**src/rtl/i2s_frame_sched.sv**
```systemverilog
// Frame scheduler between an I2S transceiver and a sample pipeline.
// It brings the transceiver out of reset, skips the startup frames, hands each
// stereo frame to the pipeline and returns the result to the tx side.
// A late result or a frame overrun flushes the pipeline, mutes the output and
// counts an underrun.
module i2s_frame_sched #(
  parameter int sample_size     = 16,
  parameter int startup_frames  = 4,
  parameter int deadline_cycles = 2048
) (
  input  logic                   sys_clk,
  input  logic                   reset_n,
  input  logic                   run,
  input  logic                   bypass,
  input  logic                   trx_rx_valid,
  input  logic [sample_size-1:0] trx_rx_l,
  input  logic [sample_size-1:0] trx_rx_r,
  output logic                   trx_enable,
  output logic                   trx_reset,
  output logic [sample_size-1:0] trx_tx_l,
  output logic [sample_size-1:0] trx_tx_r,
  output logic                   proc_in_valid,
  input  logic                   proc_in_ready,
  output logic [sample_size-1:0] proc_in_l,
  output logic [sample_size-1:0] proc_in_r,
  input  logic                   proc_out_valid,
  output logic                   proc_out_ready,
  input  logic [sample_size-1:0] proc_out_l,
  input  logic [sample_size-1:0] proc_out_r,
  output logic                   proc_flush,
  output logic                   running,
  output logic [15:0]            underrun_count
);

  localparam int DL_W = $clog2(deadline_cycles);
  localparam logic [DL_W-1:0] DL_LAST   = DL_W'(deadline_cycles - 1);
  localparam logic [DL_W-1:0] DL_ONE    = DL_W'(1);
  localparam logic [7:0]      SYNC_LAST = 8'(startup_frames - 1);

  typedef enum logic [2:0] {
    IDLE,
    TRX_RST,
    SYNC,
    WAIT_FRAME,
    ISSUE,
    WAIT_RESULT
  } state_t;

  state_t                 state_reg, state_next;
  logic                   rst_cnt_reg, rst_cnt_next;
  logic [7:0]             sync_cnt_reg, sync_cnt_next;
  logic [DL_W-1:0]        dl_cnt_reg, dl_cnt_next;
  logic [sample_size-1:0] tx_l_reg, tx_l_next, tx_r_reg, tx_r_next;
  logic [sample_size-1:0] in_l_reg, in_l_next, in_r_reg, in_r_next;
  logic                   flush_reg, flush_next;
  logic [15:0]            underrun_reg, underrun_next;
  logic                   rx_valid_d_reg;
  logic                   frame_evt_reg;
  logic                   busy;
  logic                   miss;

  // A frame is in flight with the pipeline while issuing or awaiting the result.
  assign busy = (state_reg == ISSUE) || (state_reg == WAIT_RESULT);

  // Deadline expiry or a new frame while busy is a miss, unless the result is
  // accepted on that same cycle.
  assign miss = busy
              && !((state_reg == WAIT_RESULT) && proc_out_valid)
              && ((dl_cnt_reg == DL_LAST) || frame_evt_reg);

  // Registers: rx_valid edge detector, FSM state, counters and datapath.
  always_ff @(posedge sys_clk or negedge reset_n) begin
    if (!reset_n) begin
      state_reg      <= IDLE;
      rst_cnt_reg    <= 1'b0;
      sync_cnt_reg   <= '0;
      dl_cnt_reg     <= '0;
      tx_l_reg       <= '0;
      tx_r_reg       <= '0;
      in_l_reg       <= '0;
      in_r_reg       <= '0;
      flush_reg      <= 1'b0;
      underrun_reg   <= '0;
      rx_valid_d_reg <= 1'b0;
      frame_evt_reg  <= 1'b0;
    end else begin
      state_reg      <= state_next;
      rst_cnt_reg    <= rst_cnt_next;
      sync_cnt_reg   <= sync_cnt_next;
      dl_cnt_reg     <= dl_cnt_next;
      tx_l_reg       <= tx_l_next;
      tx_r_reg       <= tx_r_next;
      in_l_reg       <= in_l_next;
      in_r_reg       <= in_r_next;
      flush_reg      <= flush_next;
      underrun_reg   <= underrun_next;
      rx_valid_d_reg <= trx_rx_valid;
      frame_evt_reg  <= trx_rx_valid & ~rx_valid_d_reg;
    end
  end

  // Next-state and datapath updates; every target holds unless changed below.
  always_comb begin
    state_next    = state_reg;
    rst_cnt_next  = rst_cnt_reg;
    sync_cnt_next = sync_cnt_reg;
    dl_cnt_next   = dl_cnt_reg;
    tx_l_next     = tx_l_reg;
    tx_r_next     = tx_r_reg;
    in_l_next     = in_l_reg;
    in_r_next     = in_r_reg;
    flush_next    = 1'b0;
    underrun_next = underrun_reg;

    if ((state_reg != IDLE) && !run) begin
      // Stopping abandons any in-flight pipeline work.
      state_next = IDLE;
      tx_l_next  = '0;
      tx_r_next  = '0;
      flush_next = busy;
    end else if (miss) begin
      state_next    = WAIT_FRAME;
      tx_l_next     = '0;
      tx_r_next     = '0;
      flush_next    = 1'b1;
      underrun_next = (underrun_reg == 16'hFFFF) ? underrun_reg : underrun_reg + 16'd1;
    end else begin
      case (state_reg)
        IDLE: begin
          if (run) begin
            state_next   = TRX_RST;
            rst_cnt_next = 1'b0;
          end
        end
        TRX_RST: begin
          rst_cnt_next = 1'b1;
          if (rst_cnt_reg) begin
            state_next    = SYNC;
            sync_cnt_next = '0;
          end
        end
        SYNC: begin
          if (frame_evt_reg) begin
            if (sync_cnt_reg == SYNC_LAST) state_next = WAIT_FRAME;
            else sync_cnt_next = sync_cnt_reg + 8'd1;
          end
        end
        WAIT_FRAME: begin
          if (frame_evt_reg) begin
            if (bypass) begin
              tx_l_next = trx_rx_l;
              tx_r_next = trx_rx_r;
            end else begin
              in_l_next   = trx_rx_l;
              in_r_next   = trx_rx_r;
              dl_cnt_next = '0;
              state_next  = ISSUE;
            end
          end
        end
        ISSUE: begin
          dl_cnt_next = dl_cnt_reg + DL_ONE;
          if (proc_in_ready) state_next = WAIT_RESULT;
        end
        WAIT_RESULT: begin
          dl_cnt_next = dl_cnt_reg + DL_ONE;
          if (proc_out_valid) begin
            tx_l_next = proc_out_l;
            tx_r_next = proc_out_r;
            if (frame_evt_reg) begin
              // Result and next frame coincide: take both, no miss.
              in_l_next   = trx_rx_l;
              in_r_next   = trx_rx_r;
              dl_cnt_next = '0;
              state_next  = ISSUE;
            end else begin
              state_next = WAIT_FRAME;
            end
          end
        end
        default: state_next = IDLE;
      endcase
    end
  end

  assign trx_reset      = (state_reg == IDLE) || (state_reg == TRX_RST);
  assign trx_enable     = (state_reg != IDLE);
  assign running        = (state_reg == WAIT_FRAME) || busy;
  assign proc_in_valid  = (state_reg == ISSUE);
  assign proc_out_ready = (state_reg == WAIT_RESULT);
  assign trx_tx_l       = tx_l_reg;
  assign trx_tx_r       = tx_r_reg;
  assign proc_in_l      = in_l_reg;
  assign proc_in_r      = in_r_reg;
  assign proc_flush     = flush_reg;
  assign underrun_count = underrun_reg;

endmodule

```
**config.mk**
```make
export PLATFORM = asap7
export DESIGN_NAME = i2s_frame_sched
export DESIGN_NICKNAME = d
export VERILOG_FILES = /design/src/rtl/i2s_frame_sched.sv
export SDC_FILE = /design/constraint.sdc
export NUM_CORES = 1
export LEC_CHECK = 0
export BUFFER_PORTS_ARGS = -buffer_cell BUFx2_ASAP7_75t_R
export CAP_MARGIN = 5
export CORE_MARGIN = 1.5
export CORE_UTILIZATION = 45
export CORNER = BC
export CTS_CLUSTER_SIZE = 20
export DETAILED_ROUTE_END_ITERATION = 12
export PLACE_DENSITY = 0.77
export SYNTH_ARGS = -nofsm -noshare
export SYNTH_HDL_FRONTEND = slang
export SYNTH_SLANG_ARGS = --single-unit
```
**constraint.sdc**
```tcl
# times in ps, capacitances in fF
create_clock -name sys_clk -period 270 [get_ports sys_clk]
set_input_delay 40.5 -clock sys_clk [delete_from_list [all_inputs] [get_ports sys_clk]]
set_output_delay 40.5 -clock sys_clk [all_outputs]
set_load 1 [all_outputs]
```
**asap7_excerpts/config.mk**
```make
# Excerpt of asap7/config.mk
# A value set with ?= is a default, which the design's own settings replace.
export DONT_USE_CELLS          = *x1p*_ASAP7* *xp*_ASAP7*
export DONT_USE_CELLS          += SDF* ICG*
export IO_PLACER_H             ?= M4
export IO_PLACER_V             ?= M5
export MIN_ROUTING_LAYER       ?= M2
export MIN_CLK_ROUTING_LAYER   ?= M4
export MAX_ROUTING_LAYER       ?= M7
```
**asap7_excerpts/tech.lef**
```lef
# Excerpt of asap7/lef/asap7_tech_1x_201209.lef
LAYER M2
  TYPE ROUTING ;
  DIRECTION HORIZONTAL ;
  WIDTH 0.018 ;
  PITCH 0.045 0.036 ;
END M2
LAYER M3
  TYPE ROUTING ;
  DIRECTION VERTICAL ;
  PITCH 0.036 ;
  WIDTH 0.018 ;
END M3
LAYER M4
  TYPE ROUTING ;
  DIRECTION HORIZONTAL ;
  PITCH 0.048 ;
  WIDTH 0.024 ;
END M4
LAYER M5
  TYPE ROUTING ;
  DIRECTION VERTICAL ;
  PITCH 0.048 ;
  WIDTH 0.024 ;
END M5
LAYER M6
  TYPE ROUTING ;
  DIRECTION HORIZONTAL ;
  PITCH 0.064 ;
  WIDTH 0.032 ;
END M6
LAYER M7
  TYPE ROUTING ;
  DIRECTION VERTICAL ;
  PITCH 0.064 ;
  WIDTH 0.032 ;
  TYPE ROUTING ;
  DIRECTION VERTICAL ;
END M7
# Excerpt of asap7/lef/asap7sc7p5t_28_R_1x_220121a.lef
SITE asap7sc7p5t
  CLASS CORE ;
  SIZE 0.054 BY 0.270 ;
END asap7sc7p5t
```
**asap7_excerpts/setRC.tcl**
```tcl
# Excerpt of asap7/setRC.tcl
# kohm/um and fF/um, for estimates until the routed wires are extracted.
set_layer_rc -layer M2 -resistance 4.62311E-02 -capacitance 1.84542E-01
set_layer_rc -layer M3 -resistance 3.63251E-02 -capacitance 1.53955E-01
set_layer_rc -layer M4 -resistance 2.03083E-02 -capacitance 1.89434E-01
set_layer_rc -layer M5 -resistance 1.93005E-02 -capacitance 1.71593E-01
set_layer_rc -layer M6 -resistance 1.18619E-02 -capacitance 1.76146E-01
set_layer_rc -layer M7 -resistance 1.25311E-02 -capacitance 1.47030E-01
set_wire_rc -signal -resistance 3.23151E-02 -capacitance 1.73323E-01
set_wire_rc -clock -resistance 5.13971E-02 -capacitance 1.44549E-01
```
**asap7_excerpts/cells.lib**
```liberty
/* An excerpt, not the whole library; the values are those that the flow read. It holds, for a
   selection of cell families, the type with the most instances after synthesis of run 1. Some cells
   of the worst setup path after layout of run 1 are included. Some of that path's arcs have their
   delay table, with only the index points near the path's slews and loads. All files have the units
   and conditions of the first. Everything else is left out. */
/* asap7/lib/NLDM/asap7sc7p5t_AO_RVT_FF_nldm_211120.lib.gz */
library (asap7sc7p5t_AO_RVT_FF_nldm_211120) {
  delay_model : table_lookup;
  capacitive_load_unit (1,ff);
  leakage_power_unit : "1pW";
  time_unit : "1ps";
  voltage_unit : "1V";
  nom_temperature : 0;
  nom_voltage : 0.77;
  operating_conditions (PVT_0P77V_0C) {
    process : 1;
    temperature : 0;
    voltage : 0.77;
  }
  cell (AO21x1_ASAP7_75t_R) {
    area : 0.08748;
    leakage_power () {
      value : 82.0151;
    }
    pin (Y) {
      direction : output;
      function : "(A1 * A2) + (B)";
    }
    pin (A1) {
      direction : input;
      capacitance : 0.620008;
    }
    pin (A2) {
      direction : input;
      capacitance : 0.634173;
    }
    pin (B) {
      direction : input;
      capacitance : 0.634463;
    }
  }
}
/* asap7/lib/NLDM/asap7sc7p5t_INVBUF_RVT_FF_nldm_220122.lib.gz */
library (asap7sc7p5t_INVBUF_RVT_FF_nldm_211120) {
  lu_table_template (delay_template_7x7_x1) {
    variable_1 : input_net_transition;
    variable_2 : total_output_net_capacitance;
  }
  cell (BUFx2_ASAP7_75t_R) {
    area : 0.0729;
    pin (Y) {
      direction : output;
      function : "A";
      timing () {
        related_pin : "A";
        timing_sense : positive_unate;
        timing_type : combinational;
        cell_rise (delay_template_7x7_x1) {
          index_1 ("20, 40, 80, 160");
          index_2 ("1.44, 2.88, 5.76");
          values ( \
            "17.1077, 19.4002, 23.4934", \
            "20.8177, 23.184, 27.2907", \
            "25.6039, 28.1015, 32.3042", \
            "31.6728, 34.398, 38.8072" \
          );
        }
      }
    }
    pin (A) {
      direction : input;
      capacitance : 0.577042;
    }
  }
  cell (BUFx3_ASAP7_75t_R) {
    area : 0.08748;
    pin (Y) {
      direction : output;
      function : "A";
      timing () {
        related_pin : "A";
        timing_sense : positive_unate;
        timing_type : combinational;
        cell_rise (delay_template_7x7_x1) {
          index_1 ("5, 10, 20");
          index_2 ("11.52, 23.04, 46.08");
          values ( \
            "21.4832, 31.7658, 52.1587", \
            "22.9715, 33.2555, 53.6453", \
            "25.6585, 35.9459, 56.3511" \
          );
        }
        cell_fall (delay_template_7x7_x1) {
          index_1 ("20, 40, 80");
          index_2 ("2.88, 5.76");
          values ( \
            "18.4813, 21.196", \
            "23.1935, 26.0286", \
            "29.7985, 32.795" \
          );
        }
      }
    }
    pin (A) {
      direction : input;
      capacitance : 0.693513;
    }
  }
  cell (INVx1_ASAP7_75t_R) {
    area : 0.04374;
    leakage_power () {
      value : 32.6162;
    }
    pin (Y) {
      direction : output;
      function : "!A";
      timing () {
        related_pin : "A";
        timing_sense : negative_unate;
        timing_type : combinational;
        cell_rise (delay_template_7x7_x1) {
          index_1 ("5, 10, 20");
          index_2 ("1.44, 2.88, 5.76");
          values ( \
            "7.10554, 10.9386, 18.4988", \
            "8.77241, 12.5882, 20.1878", \
            "11.5546, 16.0743, 23.6779" \
          );
        }
      }
    }
    pin (A) {
      direction : input;
      capacitance : 0.683716;
    }
  }
}
/* asap7/lib/NLDM/asap7sc7p5t_OA_RVT_FF_nldm_211120.lib.gz */
library (asap7sc7p5t_OA_RVT_FF_nldm_211120) {
  cell (OA21x2_ASAP7_75t_R) {
    area : 0.10206;
    leakage_power () {
      value : 118.393;
    }
    pin (Y) {
      direction : output;
      function : "(A1 * B) + (A2 * B)";
    }
    pin (A1) {
      direction : input;
      capacitance : 0.618357;
    }
    pin (A2) {
      direction : input;
      capacitance : 0.64849;
    }
    pin (B) {
      direction : input;
      capacitance : 0.636321;
    }
  }
}
/* asap7/lib/NLDM/asap7sc7p5t_SIMPLE_RVT_FF_nldm_211120.lib.gz */
library (asap7sc7p5t_SIMPLE_RVT_FF_nldm_250407) {
  lu_table_template (delay_template_7x7) {
    variable_1 : input_net_transition;
    variable_2 : total_output_net_capacitance;
  }
  cell (NAND2x1_ASAP7_75t_R) {
    area : 0.08748;
    cell_leakage_power : 73.0228;
    leakage_power () {
      value : 73.0228;
    }
    pin (Y) {
      direction : output;
      function : "(!A) + (!B)";
    }
    pin (A) {
      direction : input;
      capacitance : 1.07898;
    }
    pin (B) {
      direction : input;
      capacitance : 1.08055;
    }
  }
  cell (OR3x1_ASAP7_75t_R) {
    area : 0.08748;
    pin (Y) {
      direction : output;
      function : "(A) + (B) + (C)";
      timing () {
        related_pin : "B";
        timing_sense : positive_unate;
        timing_type : combinational;
        cell_fall (delay_template_7x7) {
          index_1 ("5, 10, 20, 40");
          index_2 ("1.44, 2.88");
          values ( \
            "21.7814, 26.0397", \
            "22.8326, 27.0857", \
            "25.0305, 29.2927", \
            "28.6273, 33.0291" \
          );
        }
      }
    }
    pin (A) {
      direction : input;
      capacitance : 0.653695;
    }
    pin (B) {
      direction : input;
      capacitance : 0.613187;
    }
    pin (C) {
      direction : input;
      capacitance : 0.646268;
    }
  }
}
/* asap7/lib/NLDM/asap7sc7p5t_SEQ_RVT_FF_nldm_220123.lib */
library (asap7sc7p5t_SEQ_RVT_FF_nldm_220123) {
  lu_table_template (delay_template_7x7) {
    variable_1 : input_net_transition;
    variable_2 : total_output_net_capacitance;
  }
  cell (DFFASRHQNx1_ASAP7_75t_R) {
    area : 0.37908;
    leakage_power () {
      value : 190.671;
    }
    pin (QN) {
      direction : output;
      function : "IQN";
      timing () {
        related_pin : "CLK";
        timing_sense : non_unate;
        timing_type : rising_edge;
        cell_fall (delay_template_7x7) {
          index_1 ("20, 40");
          index_2 ("1.44, 2.88, 5.76");
          values ( \
            "44.7739, 51.0991, 60.73", \
            "48.9207, 55.2367, 64.8754" \
          );
        }
      }
    }
    pin (CLK) {
      direction : input;
      capacitance : 0.503152;
    }
    pin (D) {
      direction : input;
      capacitance : 0.623429;
    }
    pin (RESETN) {
      direction : input;
      capacitance : 0.802909;
    }
    pin (SETN) {
      direction : input;
      capacitance : 1.16446;
    }
    ff (IQN,IQNN) {
      clear : "!SETN";
      clocked_on : "CLK";
      next_state : "!D";
      preset : "!RESETN";
    }
  }
}
```
# Word-level counts from Yosys, hierarchy flattened
# Index checks and enable logic that the tools add are counted.
# totals
output_inout_bits	86
reg_bits	106
wordCells	116
# op_classes
reduce_logical	24
n_bitwise	5
addsub	3
eq_ne	25
muxes	47
# op_table
operator	count
16-bit 2-to-1 mux	18
16-bit one-hot mux with 2 select lines	4
11-bit 2-to-1 mux	4
3-bit 2-to-1 mux	11
11-bit one-hot mux with 3 select lines	1
4-bit != test, second input constant	7
8-bit 2-to-1 mux	3
3-bit one-hot mux with 6 select lines	1
16-bit by 1-bit adder with 16-bit output, second input constant	1
16-bit equality test, second input constant	1
8-bit one-hot mux with 2 select lines	1
2-bit != test, second input constant	7
11-bit by 1-bit adder with 11-bit output, second input constant	1
11-bit equality test, second input constant	1
8-bit by 1-bit adder with 8-bit output, second input constant	1
8-bit by 2-bit equality test with 1-bit output, second input constant	1
4-bit AND reduction	2
8-bit AND reduction	1
7-bit AND reduction	1
3-bit by 2-bit equality test with 1-bit output, second input constant	2
3-bit equality test, second input constant	2
6-bit AND reduction	1
2-bit nonzero test	3
3-bit nonzero test	2
other kinds (15)	27

# Depth between registers and ports, before layout
# Gate-level depths: netlist of run 1.
# depth
word_depth	7
ltp_mapped	9
ltp_nobuf	7

# Least setup slack after synthesis of run 1
# No wires, ideal clock.
# synth_path
path_kind	register -> register
from	reg underrun_reg[1] (netlist: underrun_count[1])
to	reg underrun_reg[9] (netlist: underrun_count[9])
slack_ps	27.2
path_buffers	2
stages_incl_launch_ff	9
setup_time_ps	15.2
synth_period_minus_slack_ps	242.8
arrival_time_ps	227.6
required_ps	254.8
path_cell_list	DFFASRHQNx1 -> OR4x2 -> OR4x1 -> BUFx3 -> OR4x1 -> NAND2x2 -> BUFx6f -> OR4x2 -> XNOR2x1
# synth_via
elab_chain_len	3
elab_cells_between_ends	4
cone_classes	1 x add/sub; 1 x eq/ne; 1 x bitwise; 1 x reduce/logical
# synth_lines
element	line	rtl
start, declared	56	logic [15:0] underrun_reg, underrun_next;
start signal, assigned	96	underrun_reg <= underrun_next;
parallel branches: the longest is 3 deep, another holds 16-bit by 1-bit adder with 16-bit output	-	
# Several ways; the timed one is not identified.
# A chain may end at the register's enable or synchronous reset.

# Worst setup path after layout of run 1
# layout_path
from	reg state_reg[0]
to	out proc_out_ready
# layout_via
elab_chain_len	1
# layout_lines
element	line	rtl
start, declared	49	state_t state_reg, state_next;
start signal, assigned	87	state_reg <= state_next;
3-bit equality test	190	assign proc_out_ready = (state_reg == WAIT_RESULT);
end, declared	27	output logic proc_out_ready,
# Every way passes these cells.

# The excerpt's cells in the synthesized netlist of run 1
# synth_cell_usage
lib_cell	count	total_area_um2
DFFASRHQNx1	106	40.182
INVx1	99	4.330
NAND2x1	87	7.611
AO21x1	53	4.636
OA21x2	50	5.103
BUFx2	25	1.822
OR3x1	18	1.575
BUFx3	7	0.612
types not in the excerpt (30)	171	18.779
total	616	84.651

# Worst setup path after layout of run 1, arc by arc
# Extracted parasitics: loads include the wires, and delays are computed at the effective capacitance, not at the whole load.
# layout_path_start
path_kind	register -> output
launch_clock_arrival_ps	49.9
# layout_arcs
lib_cell	arc	edges	input_wire_delay_ps	input_transition_ps	load_fF	arc_delay_ps
DFFASRHQNx1	CLK to QN	rise to fall	0.0	23.1	2.47	49.8
BUFx3	A to Y	fall to fall	0.3	25.3	4.61	21.2
OR3x1	B to Y	fall to fall	0.5	12.1	1.56	23.6
INVx1	A to Y	fall to rise	0.1	13.6	1.57	10.1
BUFx3	A to Y	rise to rise	0.1	13.0	27.93	33.9
BUFx2	A to Y	rise to rise	5.1	66.3	1.18	23.5
# layout_capture
arrival_time_ps	218.2
required_ps	229.5
slack_ps	11.3

==> impl_metrics.yaml, run 1 <==
routing:
  routed_wl_mm: 1.89
  vias: 6458
  drc_errors: 0
  drt_pass1_iterations: 4
  wl_per_cell_um: 1.91
  drt_iter0_markers: 135
  antenna_left: 0
  drt-vias-per-instance: 6.52
clock_tree:
  cts_tree: "built"
  cts_root_buffer: "BUFx4"
  clk_latency_ps: 50
  cts_resized: 0
  path_clk_slew_ps: 23
  cts.sinks: 106
  clockBufferDepth: 2
  numCtsBuffers: 9
  htree_levels: 3
power_and_ir_drop:
  pwr_density_cell_nw_per_um2: 22800
  leakage_nw: 54.6
  irDropWorstVdd_mv: 6.72
setup_path:
  critPathLaunchType: "register"
  cp_max_fo: 33
  required_ps: 230
  crit_path_max_incr_delay_ps: 50
  crit_top_cell: "BUFx3"
  ff2ff_path_depth: 7
  r2r_end: "proc_in_r[2]"
  crit_path_top_delay_cell: "DFFASRHQNx1"
  endpoint_kind: "output pin"
  cp_cell_sequence: "BUFx3 -> OR3x1 -> INVx1 -> BUFx3 -> BUFx2"
  crit_type: "reg2out"
  startpoint: "state_reg[0]"
  critical_path_arrival_ps: 218
  critPathCapture: "proc_out_ready"
  rrSetupSlack_ps: 15
  timing.rr.start: "state_reg[2]"
floorplan:
  initial_core_util: 0.459
  core_area_um2: 184
  die_x_um: 16.7
  dieArea_um2: 279
  rows: 50
  die_height_um: 16.7
  ios: 157
sta:
  drv_slew: 0
  timing.final.crit_share: 0.958
  finalHoldViolCount: 0
  fin_crit_ps: 259
  clock_skew_ps: 4.02
  setup_violations: 0
  tightest_slew_ps: 138
  fmax_mhz: 3860
  maxSlewHeadroom: 0.568
  rsz0062_at_grt: "no"
  setup_tns_ps: 0
final_layout:
  stdcell_area_um2: 106
  mostFrequentLayoutCell: "BUFx2"
  area_growth_pct: 24.7
  fin_cells: 991
  num_antenna_cells: 0
  drive_gt1_frac: 0.409
  fin_nets: 957
  mostFrequentLayoutCells: "BUFx2, DFFASRHQNx1, TIEHIx1"
global_routing:
  grt_overflow: 0
  grt_pass1_vias: 5806
  grt_max_degree: 36
  grt_pass1_wl_mm: 2.96
  track_usage: 0.0805
logic_synthesis:
  ys_types: 38
  synthCells: 616
  netlist_area_um2: 84.7
  syn_avg_cell_area_um2: 0.137
  async_flop_share: 1.00
  yosysSeqAreaShare: 0.475
  ys_warn_count: 1
  synth-main-ff-cell: "DFFASRHQNx1"
  ys_seq_elements: 106
flow_run:
  drv_cap: 0
placed_design:
  dp.final_hpwl_mm: 1.44
  place_area_um2: 103
  gp_congestion: 0.552
  dp_cells: 965
  port_buffers: 156
worst_hold_path:
  holdCritPathClass: "in2reg"
  min_from: "trx_rx_l[4]"
run_status:
  outcome: "complete, no violations"
[where the power goes]
part           total (mW)  internal, mW  switching, mW
Combinational        1.15         0.622          0.532
Sequential          0.914         0.754          0.160
Clock               0.342         0.138          0.203
Total                2.41          1.51          0.895
[cell usage after synthesis, drive strengths merged (2+ instances only)]
cell type / instances / area share
XNOR2: 10 / 0.020
AO32: 2 / 0.0028
AND3: 7 / 0.0072
OA211: 34 / 0.047
NAND2: 88 / 0.092
AOI21: 4 / 0.0055
BUF: 36 / 0.035
AO221: 2 / 0.0034
AO21: 53 / 0.055
NOR2: 7 / 0.0072
OR2: 9 / 0.0093
OAI21: 17 / 0.023
DFFASRHQN: 106 / 0.47
OR3: 24 / 0.027
AND2: 41 / 0.043
INV: 100 / 0.052
AND4: 5 / 0.0062
OR4: 13 / 0.016
OA21: 50 / 0.060
[critical path, delay by kind of cell, from the launching register on]
| family | cells | cell delay (ps) |
|---|---|---|
| AND/OR/NAND/NOR | 1 | 24 |
| buffers and inverters | 4 | 89 |
| flip-flops | 1 | 50 |
[cell families (layout without fill, tap and decap cells)]
group	after synthesis	in the layout	share of synthesized area
fa+ha+maj	1	1	0.00155
buf+inv	136	306	0.0865
compound gates	166	166	0.206
simple gates	195	195	0.209
flops	106	106	0.475
xor+xnor	11	11	0.0217
other cells	1	106	0.000517
[how the worst min path moves through the flow]
| stage | end | depth (start not counted) |
|---|---|---|
| 6_report | proc_in_l[4] | 2 |
| 5_1_grt | proc_in_l[4] | 2 |
| 4_1_cts | proc_in_r[4] | 2 |
| 3_3_place_gp | frame_evt_reg | 1 |
| 2_1_floorplan | dl_cnt_reg[0] | 0 |
| 3_5_place_dp | underrun_count[15] | 1 |
[stage by stage]
step / setup slack, ps / util / hold slack [ps] / power [mW]
finish: 11.3 / 0.572 / 3.11 / 2.41
global route: 1.18 / 0.572 / 0.0439 / 2.50
CTS: 10.4 / 0.569 / 1.44 / 2.42
detailed placement: 23.5 / 0.558 / 41.3 / 2.08
global placement: 26.8 / 0.558 / 41.4 / 2.07
floorplan: 27.2 / - / 23.6 / 1.75
[layout make-up]
cell class / instances / area (um^2)
flip-flops and latches: 106 / 40.2
multi-input cells: 373 / 37.1
fillers: 1013 / 78.9
clock inverters: 4 / 0.394
repair buffers: 190 / 14.5
inverters: 100 / 4.39
well taps: 100 / 2.92
tie cells: 106 / 4.64
clock buffers: 12 / 1.40
[what timing repair did]
item                                    CTS  global route
setup buffers                             1             0
hold buffers                              2             7
endpoints found under the hold margin     2             7
endpoints found under the setup margin    1             0
[per-layer routing]
metal  vias to the layer above  GRT usage  routed length, um
M7                           -          0                  0
M6                           0          0                  0
M5                           0     0.0237                 63
M4                          69     0.0234                225
M3                         443      0.144                836
M2                        3522      0.205                764
M1                        2424          -                  -
(Power assumes the default switching activity.)
==> run 2, diff against run 1 <==
--- a/config.mk
+++ b/config.mk
@@ -7,7 +7,7 @@
 export LEC_CHECK = 0
 export BUFFER_PORTS_ARGS = -buffer_cell BUFx2_ASAP7_75t_R
 export CAP_MARGIN = 5
-export CORE_MARGIN = 1.5
+export CORE_MARGIN = 1
 export CORE_UTILIZATION = 45
 export CORNER = BC
 export CTS_CLUSTER_SIZE = 20
==> run 2 against run 1 <==
Against the previous run: die area fell by 12%; register-to-register slack improved by 4 ps; sequential share of layout area rose by 0.053 points; clock power fell by 6.4%; total power fell by 1.6%; setup slack improved by 6.2 ps; critical path type unchanged; largest cell class unchanged.
==> impl_metrics.yaml, run 2 (synthesized netlist as in run 1, its figures left out) <==
floorplan:
  ios: 157
  initial_core_util: 0.459
  rows: 50
  dieArea_um2: 247
  die_x_um: 15.7
  die_height_um: 15.7
  core_area_um2: 184
routing:
  antenna_left: 0
  wl_per_cell_um: 1.81
  routed_wl_mm: 1.79
  vias: 6371
  drt-vias-per-instance: 6.45
  drt_pass1_iterations: 4
  drt_iter0_markers: 207
  drc_errors: 0
power_and_ir_drop:
  leakage_nw: 53.8
  irDropWorstVdd_mv: 5.53
  pwr_density_cell_nw_per_um2: 22500
setup_path:
  required_ps: 230
  cp_max_fo: 33
  crit_path_top_delay_cell: "DFFASRHQNx1"
  crit_top_cell: "INVx1"
  endpoint_kind: "output pin"
  cp_cell_sequence: "INVx1 -> OR3x1 -> INVx1 -> BUFx3 -> BUFx2"
  critPathLaunchType: "register"
  rrSetupSlack_ps: 19
  crit_path_max_incr_delay_ps: 46
  ff2ff_path_depth: 7
  crit_type: "reg2out"
  critical_path_arrival_ps: 212
  r2r_end: "proc_in_l[3]"
  timing.rr.start: "state_reg[2]"
global_routing:
  grt_pass1_vias: 5698
  grt_pass1_wl_mm: 2.82
  track_usage: 0.0873
  grt_max_degree: 43
  grt_overflow: 0
final_layout:
  area_growth_pct: 24.5
  mostFrequentLayoutCells: "BUFx2, DFFASRHQNx1, TIEHIx1"
  drive_gt1_frac: 0.406
  multi_input_area_um2: 37.1
  stdcell_area_um2: 105
  seq_area_um2: 40.2
  mostFrequentLayoutCell: "BUFx2"
  num_antenna_cells: 0
  fill_cells: 999
  fin_nets: 953
sta:
  timing.final.crit_share: 0.935
  tightest_slew_ps: 132
  fmax_mhz: 3960
  setup_ws_ps: 17.4
  setup_violations: 0
  rsz0062_at_grt: "no"
  clock_skew_ps: 4.50
  finalHoldViolCount: 0
  drv_slew: 0
  maxSlewHeadroom: 0.587
  fin_crit_ps: 253
  setup_tns_ps: 0
clock_tree:
  cts_tree: "built"
  htree_levels: 3
  path_clk_slew_ps: 25
  cts.sinks: 106
  numCtsBuffers: 9
  clk_latency_ps: 51
  clockBufferDepth: 2
  cts_root_buffer: "BUFx4"
placed_design:
  port_buffers: 156
  place_ws_ps: 31.3
  gp_congestion: 0.563
  place_area_um2: 102
  dp.final_hpwl_mm: 1.32
run_status:
  outcome: "complete, no violations"
flow_run:
  drv_cap: 0
worst_hold_path:
  holdCritPathClass: "in2async"
run 2: critical path, delay by kind of cell, from the launching register on:
| family | cells | cell delay (ps) |
|---|---|---|
| and+or+nand+nor | 1 | 27 |
| DFF | 1 | 46 |
| buffers and inverters | 4 | 84 |
run 2: timing repair:
item | CTS | global route
hold buffers | 2 | 9
hold endpoints to repair | 2 | 9
endpoints found under the setup margin | 1 | 0
setup buffers | 1 | 0
gates resized for setup | 0 | 0
run 2: layout make-up:
class / count / share of cell area
tie: 106 / 0.0440
timing repair buffer: 186 / 0.134
clock buffer: 10 / 0.00941
tap: 100 / 0.0277
clock inverter: 6 / 0.00982
multi-input combinational: 373 / 0.352
inverter: 100 / 0.0416
sequential: 106 / 0.381
run 2: per-layer routing:
metal | vias to the layer above | share of wire | routed length (um) | track usage
M1 | 2418 | - | - | -
M2 | 3447 | 0.39 | 689 | 0.216
M3 | 435 | 0.45 | 800 | 0.160
M4 | 71 | 0.13 | 232 | 0.0277
M5 | 0 | 0.036 | 64 | 0.0275
M6 | 0 | 0 | 0 | 0
M7 | - | 0 | 0 | 0
run 2: worst max path at each step:
stage,startpoint,slack (ps),to
4_1_cts,state_reg[1],17,proc_out_ready
3_5_place_dp,state_reg[1],31,underrun_count[5]
6_report,state_reg[1],17,proc_out_ready
3_3_place_gp,state_reg[0],30,sync_cnt_reg[7]
2_1_floorplan,underrun_count[1],27,underrun_count[9]
5_1_grt,state_reg[1],6,proc_out_ready
run 2: stage by stage:
step | hold slack (ps) | instances | utilization | power, mW
2_1_floorplan | 23.6 | 721 | - | 1.75
3_3_place_gp | 40.2 | 959 | 0.556 | 2.05
3_5_place_dp | 40.2 | 959 | 0.556 | 2.06
4_1_cts | 0.877 | 978 | 0.568 | 2.38
5_1_grt | 0.0784 | 987 | 0.571 | 2.46
6_report | 2.11 | 987 | 0.571 | 2.37
run 2: report_power, final:
group	switching, mW	total, mW	leakage, nW	internal [mW]
clock network	0.216	0.320	1.20	0.104
logic	0.524	1.14	40.9	0.614
registers	0.160	0.914	11.7	0.754
total	0.899	2.37	53.8	1.47
==> run 3, diff against run 2 <==
--- a/config.mk
+++ b/config.mk
@@ -5,6 +5,7 @@
 export SDC_FILE = /design/constraint.sdc
 export NUM_CORES = 1
 export LEC_CHECK = 0
+export ABC_AREA = 1
 export BUFFER_PORTS_ARGS = -buffer_cell BUFx2_ASAP7_75t_R
 export CAP_MARGIN = 5
 export CORE_MARGIN = 1
@@ -12,7 +13,7 @@
 export CORNER = BC
 export CTS_CLUSTER_SIZE = 20
 export DETAILED_ROUTE_END_ITERATION = 12
-export PLACE_DENSITY = 0.77
+export PLACE_DENSITY = 0.75
 export SYNTH_ARGS = -nofsm -noshare
 export SYNTH_HDL_FRONTEND = slang
 export SYNTH_SLANG_ARGS = --single-unit
==> run 3 against run 2 <==
Against the previous run: sequential share of layout area shrank 6.4 points; worst hold slack gained 2.7 ps; maximum frequency shrank 1.7%; sequential power shrank 31%; via count grew 18%; non-clock buffer count grew 31; sequential cell count is the same; core utilization shrank 0.82 points; routed wire length grew 18%; synthesized cell count grew 28%; critical path depth shrank 1; cell area grew 20%; largest power group unchanged.
==> impl_metrics.yaml, run 3 <==
flow_run:
  drv_cap: 0
final_layout:
  num_antenna_cells: 0
  fin_nets: 1153
  mostFrequentLayoutCells: "BUFx2, INVx1, OAI21x1"
  mostFrequentLayoutCell: "BUFx2"
  utilization: 0.563
  fin_cells: 1197
  area_growth_pct: 21.8
  drive_gt1_frac: 0.364
  fill_cells: 1206
  stdcell_area_um2: 126
clock_tree:
  cts_resized: 0
  clockBufferDepth: 2
  path_clk_slew_ps: 25
  htree_levels: 3
  numCtsBuffers: 9
  cts_root_buffer: "BUFx4"
  cts_tree: "built"
  cts.sinks: 106
  clk_latency_ps: 52
floorplan:
  initial_core_util: 0.462
  die_x_um: 17.2
  dieArea_um2: 295
  ios: 157
  die_height_um: 17.2
  rows: 55
  core_area_um2: 225
logic_synthesis:
  synthCells: 789
  synth-main-ff-cell: "DFFASRHQNx1"
  syn_avg_cell_area_um2: 0.132
  ys_warn_count: 1
  yosys.cell_count.top_type: "INVx1"
  synth_top_area_frac: 0.387
  ys_types: 32
  yosysSeqAreaShare: 0.387
  synth_top_cells_by_count: "INVx1, OAI21x1, DFFASRHQNx1"
  async_flop_share: 1.00
  netlist_area_um2: 104
  ys_seq_elements: 106
  synth.top_cells.by_area: "DFFASRHQNx1, OAI21x1, NAND2x1, OA21x2, INVx1"
  yosysTopAreaCell: "DFFASRHQNx1"
routing:
  drc_errors: 0
  drt_iter0_markers: 150
  drt-vias-per-instance: 6.28
  vias: 7519
  antenna_left: 0
  drt_pass1_iterations: 3
  wl_per_cell_um: 1.77
  routed_wl_mm: 2.11
setup_path:
  critical_path_arrival_ps: 216
  cp_max_fo: 39
  crit_type: "reg2out"
  required_ps: 230
  endpoint_kind: "output pin"
  critPathLaunchType: "register"
sta:
  rsz0062_at_grt: "no"
  setup_violations: 0
  tightest_slew_ps: 145
  timing.final.crit_share: 0.952
  clock_skew_ps: 4.38
  maxSlewHeadroom: 0.548
  fin_crit_ps: 257
  finalHoldViolCount: 0
  setup_tns_ps: 0
  drv_slew: 0
  fmax_mhz: 3890
  setup_ws_ps: 13.0
global_routing:
  track_usage: 0.0885
  grt_overflow: 0
  grt_pass1_wl_mm: 3.46
  grt_max_degree: 68
  grt_pass1_vias: 6981
placed_design:
  place_area_um2: 122
  port_buffers: 156
  gp_congestion: 0.538
  dp_cells: 1145
  place_ws_ps: 26.9
  dp.final_hpwl_mm: 1.57
worst_hold_path:
  holdCritPathClass: "in2reg"
power_and_ir_drop:
  pwr_density_cell_nw_per_um2: 16400
  irDropWorstVdd_mv: 5.24
  leakage_nw: 64.6
run_status:
  outcome: "complete, no violations"
==> run 3: cell count changes in the layout (fill, tap and decap cells not counted), moves of 17 or more <==
| cell | delta |
|---|---|
| INVx1 | +48 |
| NAND2x2 | +18 |
| NOR2x1 | +51 |
| OR3x1 | -17 |
| OAI21x1 | +112 |
| OA21x2 | +20 |
| OA211x2 | -34 |
| AO21x1 | -36 |
| NAND3x1 | +25 |
| BUFx2 | +22 |
==> run 3: metrics by stage <==
stage                     total power, mW  hold slack, ps
after floorplan                      1.48            23.6
after global placement               1.71            40.4
after detailed placement             1.72            40.8
after CTS                            2.07           0.580
after global routing                 2.16           0.558
final                                2.07            4.77
==> run 3: metal layers <==
layer	wire (um)	GRT usage
M2	815	0.211
M3	1040	0.175
M4	177	0.0228
M5	82	0.0256
M6	0	0
M7	0	0
==> run 3: worst max-delay path, stage by stage (launching register included) <==
cell         delay [ps]
DFFASRHQNx1          53
BUFx3                28
NOR2x2               21
BUFx6f               24
BUFx2                25
==> run 3: timing repair <==
item,CTS,global route
endpoints found under the setup margin,0,2
setup buffers,0,2
hold endpoints to repair,32,2
hold buffers,32,2
==> run 3: final timing paths <==
check	startpoint	slack, ps	end	cells after the start
max in group asynchronous	reset_n	212	dl_cnt_reg[4]	3
worst min register to register	rx_valid_d_reg	41	frame_evt_reg	1
worst min-delay path	trx_rx_l[2]	5	proc_in_l[2]	3
min in group asynchronous	reset_n	9	underrun_count[11]	3
worst max-delay path	state_reg[0]	13	proc_out_ready	4
worst max register to register	dl_cnt_reg[0]	17	proc_in_l[7]	9
==> run 3: area by class of cell <==
type,instances,area (um^2),area share
tap,110,3.21,0.0254
clock buffer,10,1.09,0.00865
sequential,106,40.2,0.318
timing repair buffer,217,16.7,0.132
multi-input combinational,483,52.4,0.414
tie,106,4.64,0.0367
inverter,159,7.22,0.0571
clock inverter,6,1.06,0.00842
==> run 3: cells by family after synthesis <==
family / synth area share
AOI/OAI and AO/OA: 0.240
and+or+nand+nor: 0.244
buffers and inverters: 0.108
DFF: 0.387
other: 0.000421
xor gates and xnor gates: 0.0201
==> run 3: power breakdown <==
part	switching (mW)	internal [mW]
Sequential	0.0533	0.575
Combinational	0.668	0.428
Clock	0.230	0.119
Total	0.952	1.12
